$ cat config.mk
export PLATFORM = asap7
export DESIGN_NAME = ram_burst_reader
export DESIGN_NICKNAME = d
export VERILOG_FILES = /design/src/rtl/ram_burst_reader_pkg.sv /design/src/rtl/ram_burst_reader_skid_fifo.sv /design/src/rtl/ram_burst_reader.sv
export SDC_FILE = /design/constraint.sdc
export NUM_CORES = 1
export LEC_CHECK = 0
export BUFFER_PORTS_ARGS = -buffer_cell BUFx4_ASAP7_75t_R
export CAP_MARGIN = 20
export CORE_MARGIN = 1
export CORE_UTILIZATION = 54
export CORNER = BC
export DETAILED_ROUTE_END_ITERATION = 12
export MAX_ROUTING_LAYER = M5
export PLACE_DENSITY = 0.83
export SYNTH_ARGS = -nofsm -noshare
export SYNTH_HDL_FRONTEND = slang
export SYNTH_SLANG_ARGS = --single-unit
$ cat constraint.sdc
# times in ps, capacitances in fF
create_clock -name clk -period 210 [get_ports clk]
set_clock_uncertainty 20 [all_clocks]
set_input_delay 42 -clock clk [delete_from_list [all_inputs] [get_ports clk]]
set_output_delay 42 -clock clk [all_outputs]
set_load 10 [all_outputs]
$ cat src/rtl/ram_burst_reader_pkg.sv
// Shared defaults, FSM state encoding and skid-buffer sizing for the RAM burst reader.
package ram_burst_reader_pkg;

    localparam int ADDR_W_DEF  = 3;
    localparam int DATA_W_DEF  = 16;
    localparam int BUF_DEPTH   = 2;
    localparam int BUF_PTR_W   = $clog2(BUF_DEPTH);
    localparam int BUF_CNT_W   = $clog2(BUF_DEPTH + 1);

    typedef enum logic [1:0] {
        S_IDLE,
        S_READ,
        S_DRAIN
    } state_t;

endpackage

$ cat src/rtl/ram_burst_reader_skid_fifo.sv
// Two-entry FIFO skid buffer that absorbs RAM read data while the stream consumer stalls.
module burst_skid_fifo
    import ram_burst_reader_pkg::*;
#(
    parameter int DATA_W = DATA_W_DEF
) (
    input  logic              clk,
    input  logic              rst,
    input  logic              push,
    input  logic [DATA_W-1:0] din,
    input  logic              pop,
    output logic [DATA_W-1:0] dout,
    output logic              full,
    output logic              empty
);

    logic [DATA_W-1:0]    mem [BUF_DEPTH];
    logic [BUF_PTR_W-1:0] wr_ptr;
    logic [BUF_PTR_W-1:0] rd_ptr;
    logic [BUF_CNT_W-1:0] count;

    // Storage is cleared on reset so the stream data output reads zero afterwards.
    always_ff @(posedge clk) begin
        if (rst) begin
            for (int i = 0; i < BUF_DEPTH; i++) begin
                mem[i] <= '0;
            end
            wr_ptr <= '0;
            rd_ptr <= '0;
            count  <= '0;
        end else begin
            if (push) begin
                mem[wr_ptr] <= din;
                wr_ptr      <= wr_ptr + 1'b1;
            end
            if (pop) begin
                rd_ptr <= rd_ptr + 1'b1;
            end
            count <= count + BUF_CNT_W'(push) - BUF_CNT_W'(pop);
        end
    end

    assign dout  = mem[rd_ptr];
    assign full  = (count == BUF_CNT_W'(BUF_DEPTH));
    assign empty = (count == '0);

endmodule

$ cat src/rtl/ram_burst_reader.sv
// Reads a burst of len words from a one-cycle-latency RAM (wrapping addresses) and
// streams them out through a valid/ready interface with a 2-entry skid buffer.
module ram_burst_reader
    import ram_burst_reader_pkg::*;
#(
    parameter int ADDR_W = ADDR_W_DEF,
    parameter int DATA_W = DATA_W_DEF
) (
    input  logic              clk,
    input  logic              rst,
    input  logic              start,
    input  logic [ADDR_W-1:0] base_addr,
    input  logic [3:0]        len,
    output logic              busy,
    output logic              done,
    output logic              ram_rd_en,
    output logic [ADDR_W-1:0] ram_rd_addr,
    input  logic [DATA_W-1:0] ram_rd_data,
    output logic [DATA_W-1:0] out_data,
    output logic              out_valid,
    input  logic              out_ready,
    output logic              out_last
);

    state_t            state;
    state_t            state_n;
    logic [ADDR_W-1:0] addr;
    logic [3:0]        reads_left;
    logic [3:0]        words_left;
    logic              rd_vld_p1;
    logic              done_q;
    logic              buf_full;
    logic              buf_empty;
    logic              pop;
    logic              last_pop;
    logic              accept;
    logic              zero_start;
    logic [2:0]        occ;

    assign out_valid   = !buf_empty;
    assign pop         = out_valid && out_ready;
    assign last_pop    = pop && (words_left == 4'd1);
    assign out_last    = out_valid && (words_left == 4'd1);
    assign busy        = (state != S_IDLE);
    assign done        = done_q;
    assign ram_rd_addr = addr;

    // Occupancy after this cycle's pop, plus the read whose data lands next cycle.
    assign occ = (buf_full ? 3'd2 : (buf_empty ? 3'd0 : 3'd1))
               + {2'b00, rd_vld_p1} - {2'b00, pop};

    always_ff @(posedge clk) begin
        if (rst) begin
            state <= S_IDLE;
        end else begin
            state <= state_n;
        end
    end

    always_comb begin
        state_n    = state;
        ram_rd_en  = 1'b0;
        accept     = 1'b0;
        zero_start = 1'b0;
        case (state)
            S_IDLE: begin
                // A start landing on the done cycle is dropped.
                if (start && !done_q) begin
                    if (len != 4'd0) begin
                        accept  = 1'b1;
                        state_n = S_READ;
                    end else begin
                        zero_start = 1'b1;
                    end
                end
            end
            S_READ: begin
                if (occ < 3'd2) begin
                    ram_rd_en = 1'b1;
                    if (reads_left == 4'd1) begin
                        state_n = S_DRAIN;
                    end
                end
            end
            S_DRAIN: begin
                if (last_pop) begin
                    state_n = S_IDLE;
                end
            end
            default: state_n = S_IDLE;
        endcase
    end

    // p0 -> p1: read strobe travels with the RAM's one-cycle read latency.
    always_ff @(posedge clk) begin
        if (rst) begin
            addr       <= '0;
            reads_left <= '0;
            words_left <= '0;
            rd_vld_p1  <= 1'b0;
            done_q     <= 1'b0;
        end else begin
            rd_vld_p1 <= ram_rd_en;
            done_q    <= zero_start || ((state == S_DRAIN) && last_pop);
            if (accept) begin
                addr       <= base_addr;
                reads_left <= len;
                words_left <= len;
            end else begin
                if (ram_rd_en) begin
                    addr       <= addr + 1'b1;
                    reads_left <= reads_left - 4'd1;
                end
                if (pop) begin
                    words_left <= words_left - 4'd1;
                end
            end
        end
    end

    burst_skid_fifo #(
        .DATA_W(DATA_W)
    ) u_skid (
        .clk  (clk),
        .rst  (rst),
        .push (rd_vld_p1),
        .din  (ram_rd_data),
        .pop  (pop),
        .dout (out_data),
        .full (buf_full),
        .empty(buf_empty)
    );

endmodule
Word level (Yosys, flattened, before mapping)
Memories as Yosys holds them, arrays and structs flattened. A register that Yosys moved wholly into a read port is not among the register bits.
Cells that the tools add are included.
Cells by class
  bitwise operators: 0
  multipliers: 0
  reductions and logical operators: 16
  add/subtract/negate cells: 9
  order comparisons: 1
  divide/modulo/power cells: 0
  shifts and indexed selects: 0
  eq/ne operators: 10
  mux-type cells: 32
Operator list (count)
  $mux 1: 18
  $mux 16: 1
  $mux 4: 4
  $reduce_or 16->1: 1
  $mux 2: 6
  $ne 2x2->1 const B: 5
  $eq 4x1->1 const B: 2
  $sub 4x1->4 const B: 2
  $mux 3: 2
  $pmux 2 s3: 1
  $reduce_bool 2->1: 3
  $logic_and 1x1->1: 5
  $reduce_and 5->1: 1
  $eq 2x2->1 const B: 2
  $logic_not 2->1: 2
  $reduce_bool 4->1: 1
  $add 2x1->3: 1
  $add 3x1->3 const B: 1
  $lt 3x2->1 const B: 1
  $sub 3x1->3: 1
  $add 1x1->1 const B: 2
  $add 2x1->2: 1
  $eq 2x1->1 const B: 1
  $logic_not 1->1: 2
  other kinds (2): 2
Word-level totals
  input port bits: 27
  word-level logic and storage cells: 78
  RAM bits: 32
  output and inout port bits: 24
  bits in registers: 19
  bits in read-only memories: 0
  memories kept: 1
  latch bits: 0
Memory list
  u_skid.mem: words 2, width 16, read ports 1, clocked after memory_dff 1, write ports 2, RTL line ram_burst_reader_skid_fifo.sv:17  | logic [DATA_W-1:0] mem [BUF_DEPTH];

Depth between registers and ports, before layout
Gate-level depths: netlist of the first run.
  word-level depth: 10
  gate-level depth with buffers: 7
  gate-level depth less buffers: 5

Hierarchy
From an unflattened synthesis of the first run, not the netlist that was laid out.
Second synthesis, totals
  cells, all modules: 309
  area total of the unflattened synthesis: 39.060 µm²
By module, submodules not included
  burst_skid_fifo: cells each 186, sequential area each 10.789 µm², times used 1, area an instance 24.582 µm²
  ram_burst_reader: cells each 123, sequential area each 4.374 µm², times used 1, area an instance 14.478 µm²

Worst setup path before layout of the first run
No wires, ideal clock.
  kind: register to output
  start point: reg u_skid.count[0]
  end point: out out_last
  required time: 148.0 ps
  path slack: -7.7 ps
  cell stages (with the launch flop): 5
  path buffers: 1
  arrival time: 155.7 ps
  path through: DFFHQNx1 -> BUFx2 -> AND2x2 -> INVx2 -> AND4x1
Between the ends
  cells in the longest elaborated chain, start to end: 3
RTL lines
  start: declaration: RTL line ram_burst_reader_skid_fifo.sv:20  | logic [BUF_CNT_W-1:0] count;
  start signal: assignment: RTL line ram_burst_reader_skid_fifo.sv:39  | count <= count + BUF_CNT_W'(push) - BUF_CNT_W'(pop);
  $logic_not 2->1: RTL line ram_burst_reader_skid_fifo.sv:45  | assign empty = (count == '0);
  $logic_not 1->1: RTL line ram_burst_reader.sv:40  | assign out_valid = !buf_empty;
  net out_valid: RTL line ram_burst_reader.sv:20  | output logic out_valid,
  $logic_and 1x1->1: RTL line ram_burst_reader.sv:43  | assign out_last = out_valid && (words_left == 4'd1);
  end: declaration: RTL line ram_burst_reader.sv:22  | output logic out_last
The timed path passes the listed nets, and every way through them passes these cells.

Worst setup path after layout of the first run
  start point: reg u_skid.count[0]
  end point: out out_last
Between the ends
  cells in the longest elaborated chain, start to end: 3
RTL lines (RTL line)
  $logic_not 2->1: ram_burst_reader_skid_fifo.sv:45
  $logic_not 1->1: ram_burst_reader.sv:40
  $logic_and 1x1->1: ram_burst_reader.sv:43
No other way between the ends.

==> flow_metrics.tcl, run 1 <==
set metrics [dict create \
    status "complete, but fails checks" \
    violations "setup timing" \
    dieArea_sq_um 106 \
    hp-class "in2reg" \
    grt.total_usage 0.106 \
    synth_area_leaders "DFFHQNx1, AO22x1, OA21x2" \
    drt_iter0_drc 54 \
    holdWs_ps 1.42 \
    finalSetupViolations 19 \
    cp-start-kind "flop" \
    min_path_cells 3 \
    path_class "reg2out" \
    ys_seq_area_frac 0.409 \
    drt-m2-wl_microns 274 \
    instances_no_fill 434 \
    yosys_warnings 1 \
    p_total_mw 0.937 \
    placed_cell_area_sq_um 43.9 \
    place_inst 398 \
    r2r_cells 6 \
    fin_crit_ps 236 \
    start_util 0.558 \
    drtAntennaViolNets 0 \
    drt_wl_total_microns 713 \
    finalCritPeriodShare 1.12 \
    irDropWorstVdd_uv 5480 \
    power.density_nw_per_um2 19000 \
    slew_headroom 0.781 \
    design.core.area_sq_um 66.5 \
    fill_cells 307 \
    clock_sinks 52 \
    grt_overflow 0 \
    ys_ff_latch 52 \
    synth_most_common_cell "INVx1" \
    grt_max_degree 18 \
    rows 30 \
    insertion_delay_ps 44 \
    grt_pass1_wl_microns 1170 \
    die_h_microns 10.3 \
    syn_to_final_growth_pct 32.6 \
    wl_m4_microns 55 \
    power.leakage_nw 34.1 \
    m3WireLength_microns 356 \
    final_area_sq_um 49.2 \
    drive_above_1_share 0.476 \
    end_kind "output pin" \
    maxCapViolations 0 \
    clock-root-buffer "BUFx2" \
    wire_per_inst_microns 1.64 \
    worstPathMaxFanout 5 \
    slew_viol_final 0 \
    drc_errors 0 \
    synth_cell_types 32 \
    worst_slack_ps -25.7 \
    synth-async-reset-ratio 0 \
    rsz0062_at_grt "yes" \
    finalHoldViolCount 0 \
    multiInputGateArea_sq_um 19.0 \
    max_freq_mhz 4240 \
    syn_nets 316 \
    die_w_microns 10.3 \
    h-tree-depth 2 \
    syn_area_sq_um 37.1 \
    tightestPinTransition_ps 70.0 \
    netlist_top_cells_count "INVx1, DFFHQNx1, AO22x1" \
    numCtsBuffers 5 \
    cp.arrival_ps 174 \
    cts.clk_slew.worst_paths_ps 38 \
    drt-pass1-iter-count 2 \
    gp_congestion 0.542 \
    yosysTopAreaCell "DFFHQNx1" \
    port_buffers 50 \
    seq_area_sq_um 15.2 \
    cts_tree "done" \
    synth_top_area_share 0.409 \
    pin_count 51 \
    ys.flop_type "DFFHQNx1" \
    via_per_inst 6.44 \
    hpwlAfterDp_microns 504 \
    vias 2795 \
    syn_avg_cell_area_sq_um 0.128 \
    cp.required_ps 148 \
    layout.nets 400 \
    netlist_instances 289 \
    diodes 0 \
    cts_buffer_depth 2 \
    grt_pass1_vias 2615 \
]
## worst max-delay path, cell delays in order (launching register included)
cell	delay [ps]
DFFHQNx2	54
AND2x2	22
INVx2	6
AND4x2	27
BUFx4f	20
## routing by layer
metal  vias up  share of wire  GRT usage
M3         138           0.50      0.170
M5           0          0.036     0.0249
M7           -              0          -
M2        1470           0.38      0.178
M1        1153              -          -
M4          34          0.077     0.0236
M6           0              0          -
## where the power goes
part	leakage, nW	switching (mW)	internal (mW)
logic	24.7	0.137	0.139
registers	8.61	0.0232	0.404
clock network	0.821	0.129	0.105
## per-stage QoR
step / TNS, ps / utilization / worst slack, ps
6_report: -359 / 0.740 / -25.7
5_1_grt: -476 / 0.740 / -30.8
4_1_cts: -334 / 0.721 / -27.0
3_5_place_dp: 0 / 0.660 / 6.12
3_3_place_gp: 0 / 0.660 / 7.40
2_1_floorplan: -0.307 / - / -0.307
## cell usage in the layout (no fill, tap or decap), types with 5 or more instances in the layout
cell / synthesis / layout
AND2x2: 8 / 7
OA21x2: 25 / 25
BUFx4: 0 / 31
NAND2x1: 26 / 10
NAND2x2: 1 / 17
BUFx3: 2 / 23
AND3x1: 15 / 15
DFFHQNx1: 52 / 50
INVx1: 53 / 52
AO22x1: 32 / 32
BUFx6f: 3 / 17
BUFx2: 13 / 25
AO21x1: 5 / 5
OR3x1: 5 / 5
OA211x2: 6 / 6
## what timing repair did
| action | 4_1_cts | 5_1_grt |
|---|---|---|
| setup endpoints to repair | 20 | 20 |
| gates resized for setup | 48 | 17 |
| cloned | 2 | 0 |
| setup buffers | 4 | 2 |
| pin swaps | 1 | 3 |
| endpoints found under the hold margin | 36 | 0 |
| hold buffers | 20 | 0 |
## logic make-up after synthesis
| group | Yosys count | synth area share |
|---|---|---|
| buffers and inverters | 72 | 0.106 |
| xor gates and xnor gates | 4 | 0.0173 |
| and+or+nand+nor | 78 | 0.198 |
| DFF | 52 | 0.409 |
| AOI/OAI and AO/OA | 83 | 0.270 |
## path summary, 6_finish.rpt
| path | start | end | slack [ps] |
|---|---|---|---|
| worst min-delay path | rst | state[0] | 1 |
| worst max-delay path | u_skid.count[0] | out_last | -26 |
| worst max register to register | state[1] | reads_left[1] | 8 |
| worst min register to register | u_skid.mem[1][15] | u_skid.mem[1][15] | 27 |
## state kept, by name (all words and copies together) (netlist names), named ones only
name           cells
u_skid.mem        32
reads_left         4
words_left         4
ram_rd_addr        3
state              2
u_skid.count       2
done               1
rd_vld_p1          1
u_skid.rd_ptr      1
u_skid.wr_ptr      1
## layout make-up
| class | instances | area share |
|---|---|---|
| clock inverters | 2 | 0.00385 |
| inverters | 54 | 0.0486 |
| repair buffers | 95 | 0.201 |
| multi-input cells | 165 | 0.386 |
| clock buffers | 6 | 0.0163 |
| flip-flops and latches | 52 | 0.309 |
| well taps | 60 | 0.0356 |
Power figures use the tool's default switching activity.
==> run 2: changes to the inputs <==
--- a/config.mk
+++ b/config.mk
@@ -5,14 +5,14 @@
 export SDC_FILE = /design/constraint.sdc
 export NUM_CORES = 1
 export LEC_CHECK = 0
-export BUFFER_PORTS_ARGS = -buffer_cell BUFx4_ASAP7_75t_R
 export CAP_MARGIN = 20
 export CORE_MARGIN = 1
 export CORE_UTILIZATION = 54
 export CORNER = BC
 export DETAILED_ROUTE_END_ITERATION = 12
+export DONT_BUFFER_PORTS = 1
 export MAX_ROUTING_LAYER = M5
-export PLACE_DENSITY = 0.83
+export PLACE_DENSITY = 0.76
 export SYNTH_ARGS = -nofsm -noshare
 export SYNTH_HDL_FRONTEND = slang
 export SYNTH_SLANG_ARGS = --single-unit
==> run 2 against run 1 <==
- the run still ends with setup timing unresolved
- sequential power about the same
- flip-flop and latch count unchanged
- global-route usage down 0.21 points
- core utilization down 4.6 points
- design area down 6.3%
- die area unchanged
- first-iteration DRC count up 39%
- hold slack worse by 0.42 ps
- register-to-register slack better by 6 ps
- total power down 12%
- routed wire length up 2.1%
- critical endpoint is now ram_rd_en
- largest power group unchanged
==> flow_metrics.tcl, run 2 (synthesized netlist as in run 1, its figures left out) <==
set metrics [dict create \
    clock_sinks 52 \
    grt_pass1_vias 2497 \
    drc_errors 0 \
    largestRegisters "u_skid.mem x32, reads_left x4, words_left x4" \
    drt_wl_total_microns 728 \
    grt_overflow 0 \
    cp-start-kind "flop" \
    cts_tree "done" \
    setup_tns_ps -287 \
    grt.total_usage 0.104 \
    grtUsagem4 0.0240 \
    h-tree-depth 2 \
    grt_max_degree 33 \
    path_class "reg2out" \
    violations "setup timing" \
    gp_congestion 0.569 \
    crit_path_end "ram_rd_en" \
    cp.arrival_ps 168 \
    port_buffers 0 \
    finalHoldViolCount 0 \
    status "complete, but fails checks" \
    cp.required_ps 148 \
    timing.reg2reg.setup_slack_ps 14 \
    drive_above_1_share 0.474 \
    clock-root-buffer "BUFx2" \
    end_kind "output pin" \
    die_h_microns 10.3 \
    hp-start "ram_rd_data[10]" \
    fill_cells 321 \
    grtUsagem2 0.183 \
    tightestPinTransition_ps 68.2 \
    final_common_cell "BUFx2" \
    wl_m4_microns 63 \
    slew_viol_final 0 \
    design.core.area_sq_um 66.5 \
    vias 2788 \
    die_w_microns 10.3 \
    power.leakage_nw 30.1 \
    pin_count 51 \
    maxCapViolations 0 \
    drt_iter0_drc 75 \
    rows 30 \
    layout.nets 394 \
    cts.clk_slew.worst_paths_ps 34 \
    r2r_end "ram_rd_addr[1]" \
    finalCritPeriodShare 1.10 \
    numCtsBuffers 5 \
    dieArea_sq_um 106 \
    r2r-start "state[0]" \
    grt_pass1_wl_microns 1130 \
    start_util 0.558 \
    largest_reg_flops 32 \
    worst_slack_ps -20.2 \
    slew_headroom 0.787 \
    rsz0062_at_grt "yes" \
    layout_common_cells "BUFx2, INVx1, DFFHQNx1, AO22x1, OA21x2" \
    finalSetupViolations 19 \
    max_freq_mhz 4340 \
    via_per_inst 6.53 \
    hpwlAfterDp_microns 449 \
    power.density_nw_per_um2 17800 \
    cp-startpoint "u_skid.count[1]" \
    syn_to_final_growth_pct 24.3 \
    wire_per_inst_microns 1.70 \
    cts_buffer_depth 2 \
    holdWs_ps 0.997 \
    hp-class "in2reg" \
    irDropWorstVdd_uv 5500 \
    grt_util_m3 0.162 \
    post-route-util 0.694 \
    diodes 0 \
    drt-m2-wl_microns 280 \
    drt-pass1-iter-count 4 \
    r2r_cells 6 \
    top_register "u_skid.mem" \
    worstPathMaxFanout 5 \
    fin_crit_ps 230 \
    drtAntennaViolNets 0 \
    insertion_delay_ps 42 \
    grt-busiest-layer "M2" \
    m3WireLength_microns 363 \
]
==> run 2: changes by cell type in the layout (fill, tap and decap cells not counted), sizes merged <==
cell / delta
BUF: -7
==> run 2: cell type report <==
class / count / area, sq um / area share
inverter: 54 / 2.46 / 0.0534
multi-input combinational: 165 / 19.0 / 0.411
clock inverter: 2 / 0.146 / 0.00316
sequential: 52 / 15.2 / 0.330
clock buffer: 5 / 0.365 / 0.00790
tap: 60 / 1.75 / 0.0379
timing repair buffer: 89 / 7.22 / 0.156
==> run 2: routing by layer <==
metal,up-vias,part of all wire
M6,0,0
M7,-,0
M1,1140,-
M4,25,0.087
M5,0,0.029
M2,1462,0.38
M3,161,0.50
==> run 2: power breakdown <==
| part | switching (mW) | total, mW | internal [mW] |
|---|---|---|---|
| Combinational | 0.132 | 0.240 | 0.108 |
| Sequential | 0.0216 | 0.426 | 0.404 |
| Clock | 0.118 | 0.156 | 0.0384 |
==> run 2: worst min-delay path by stage <==
stage	to	cells past startpoint
6_report	u_skid.mem[0][10]	3
5_1_grt	u_skid.mem[1][15]	3
4_1_cts	u_skid.mem[0][10]	3
3_5_place_dp	words_left[2]	1
3_3_place_gp	words_left[2]	1
2_1_floorplan	u_skid.mem[1][0]	2
==> run 2: worst max-delay path: stages, from the launching register on <==
cell and delay [ps]:
DFFHQNx2 56, AO21x2 23, OA21x2 21, NAND2x2 12, INVx4 13
==> run 2: stage by stage <==
stage	total power [mW]	cells	worst slack [ps]	cell area, sq um
5_1_grt	0.843	427	-24.5	46.1
2_1_floorplan	0.622	289	-0.307	37.1
3_3_place_gp	0.629	341	9.32	38.2
3_5_place_dp	0.630	341	8.36	38.2
6_report	0.821	427	-20.2	46.1
4_1_cts	0.810	421	-19.4	44.5
==> run 2: timing repair <==
| item | CTS | global route |
|---|---|---|
| endpoints found under the setup margin | 19 | 20 |
| endpoints found under the hold margin | 49 | 2 |
| gates cloned | 0 | 2 |
| gates resized for setup | 12 | 23 |
| hold buffers | 67 | 2 |
| setup buffers | 6 | 2 |
| pin swaps | 5 | 5 |
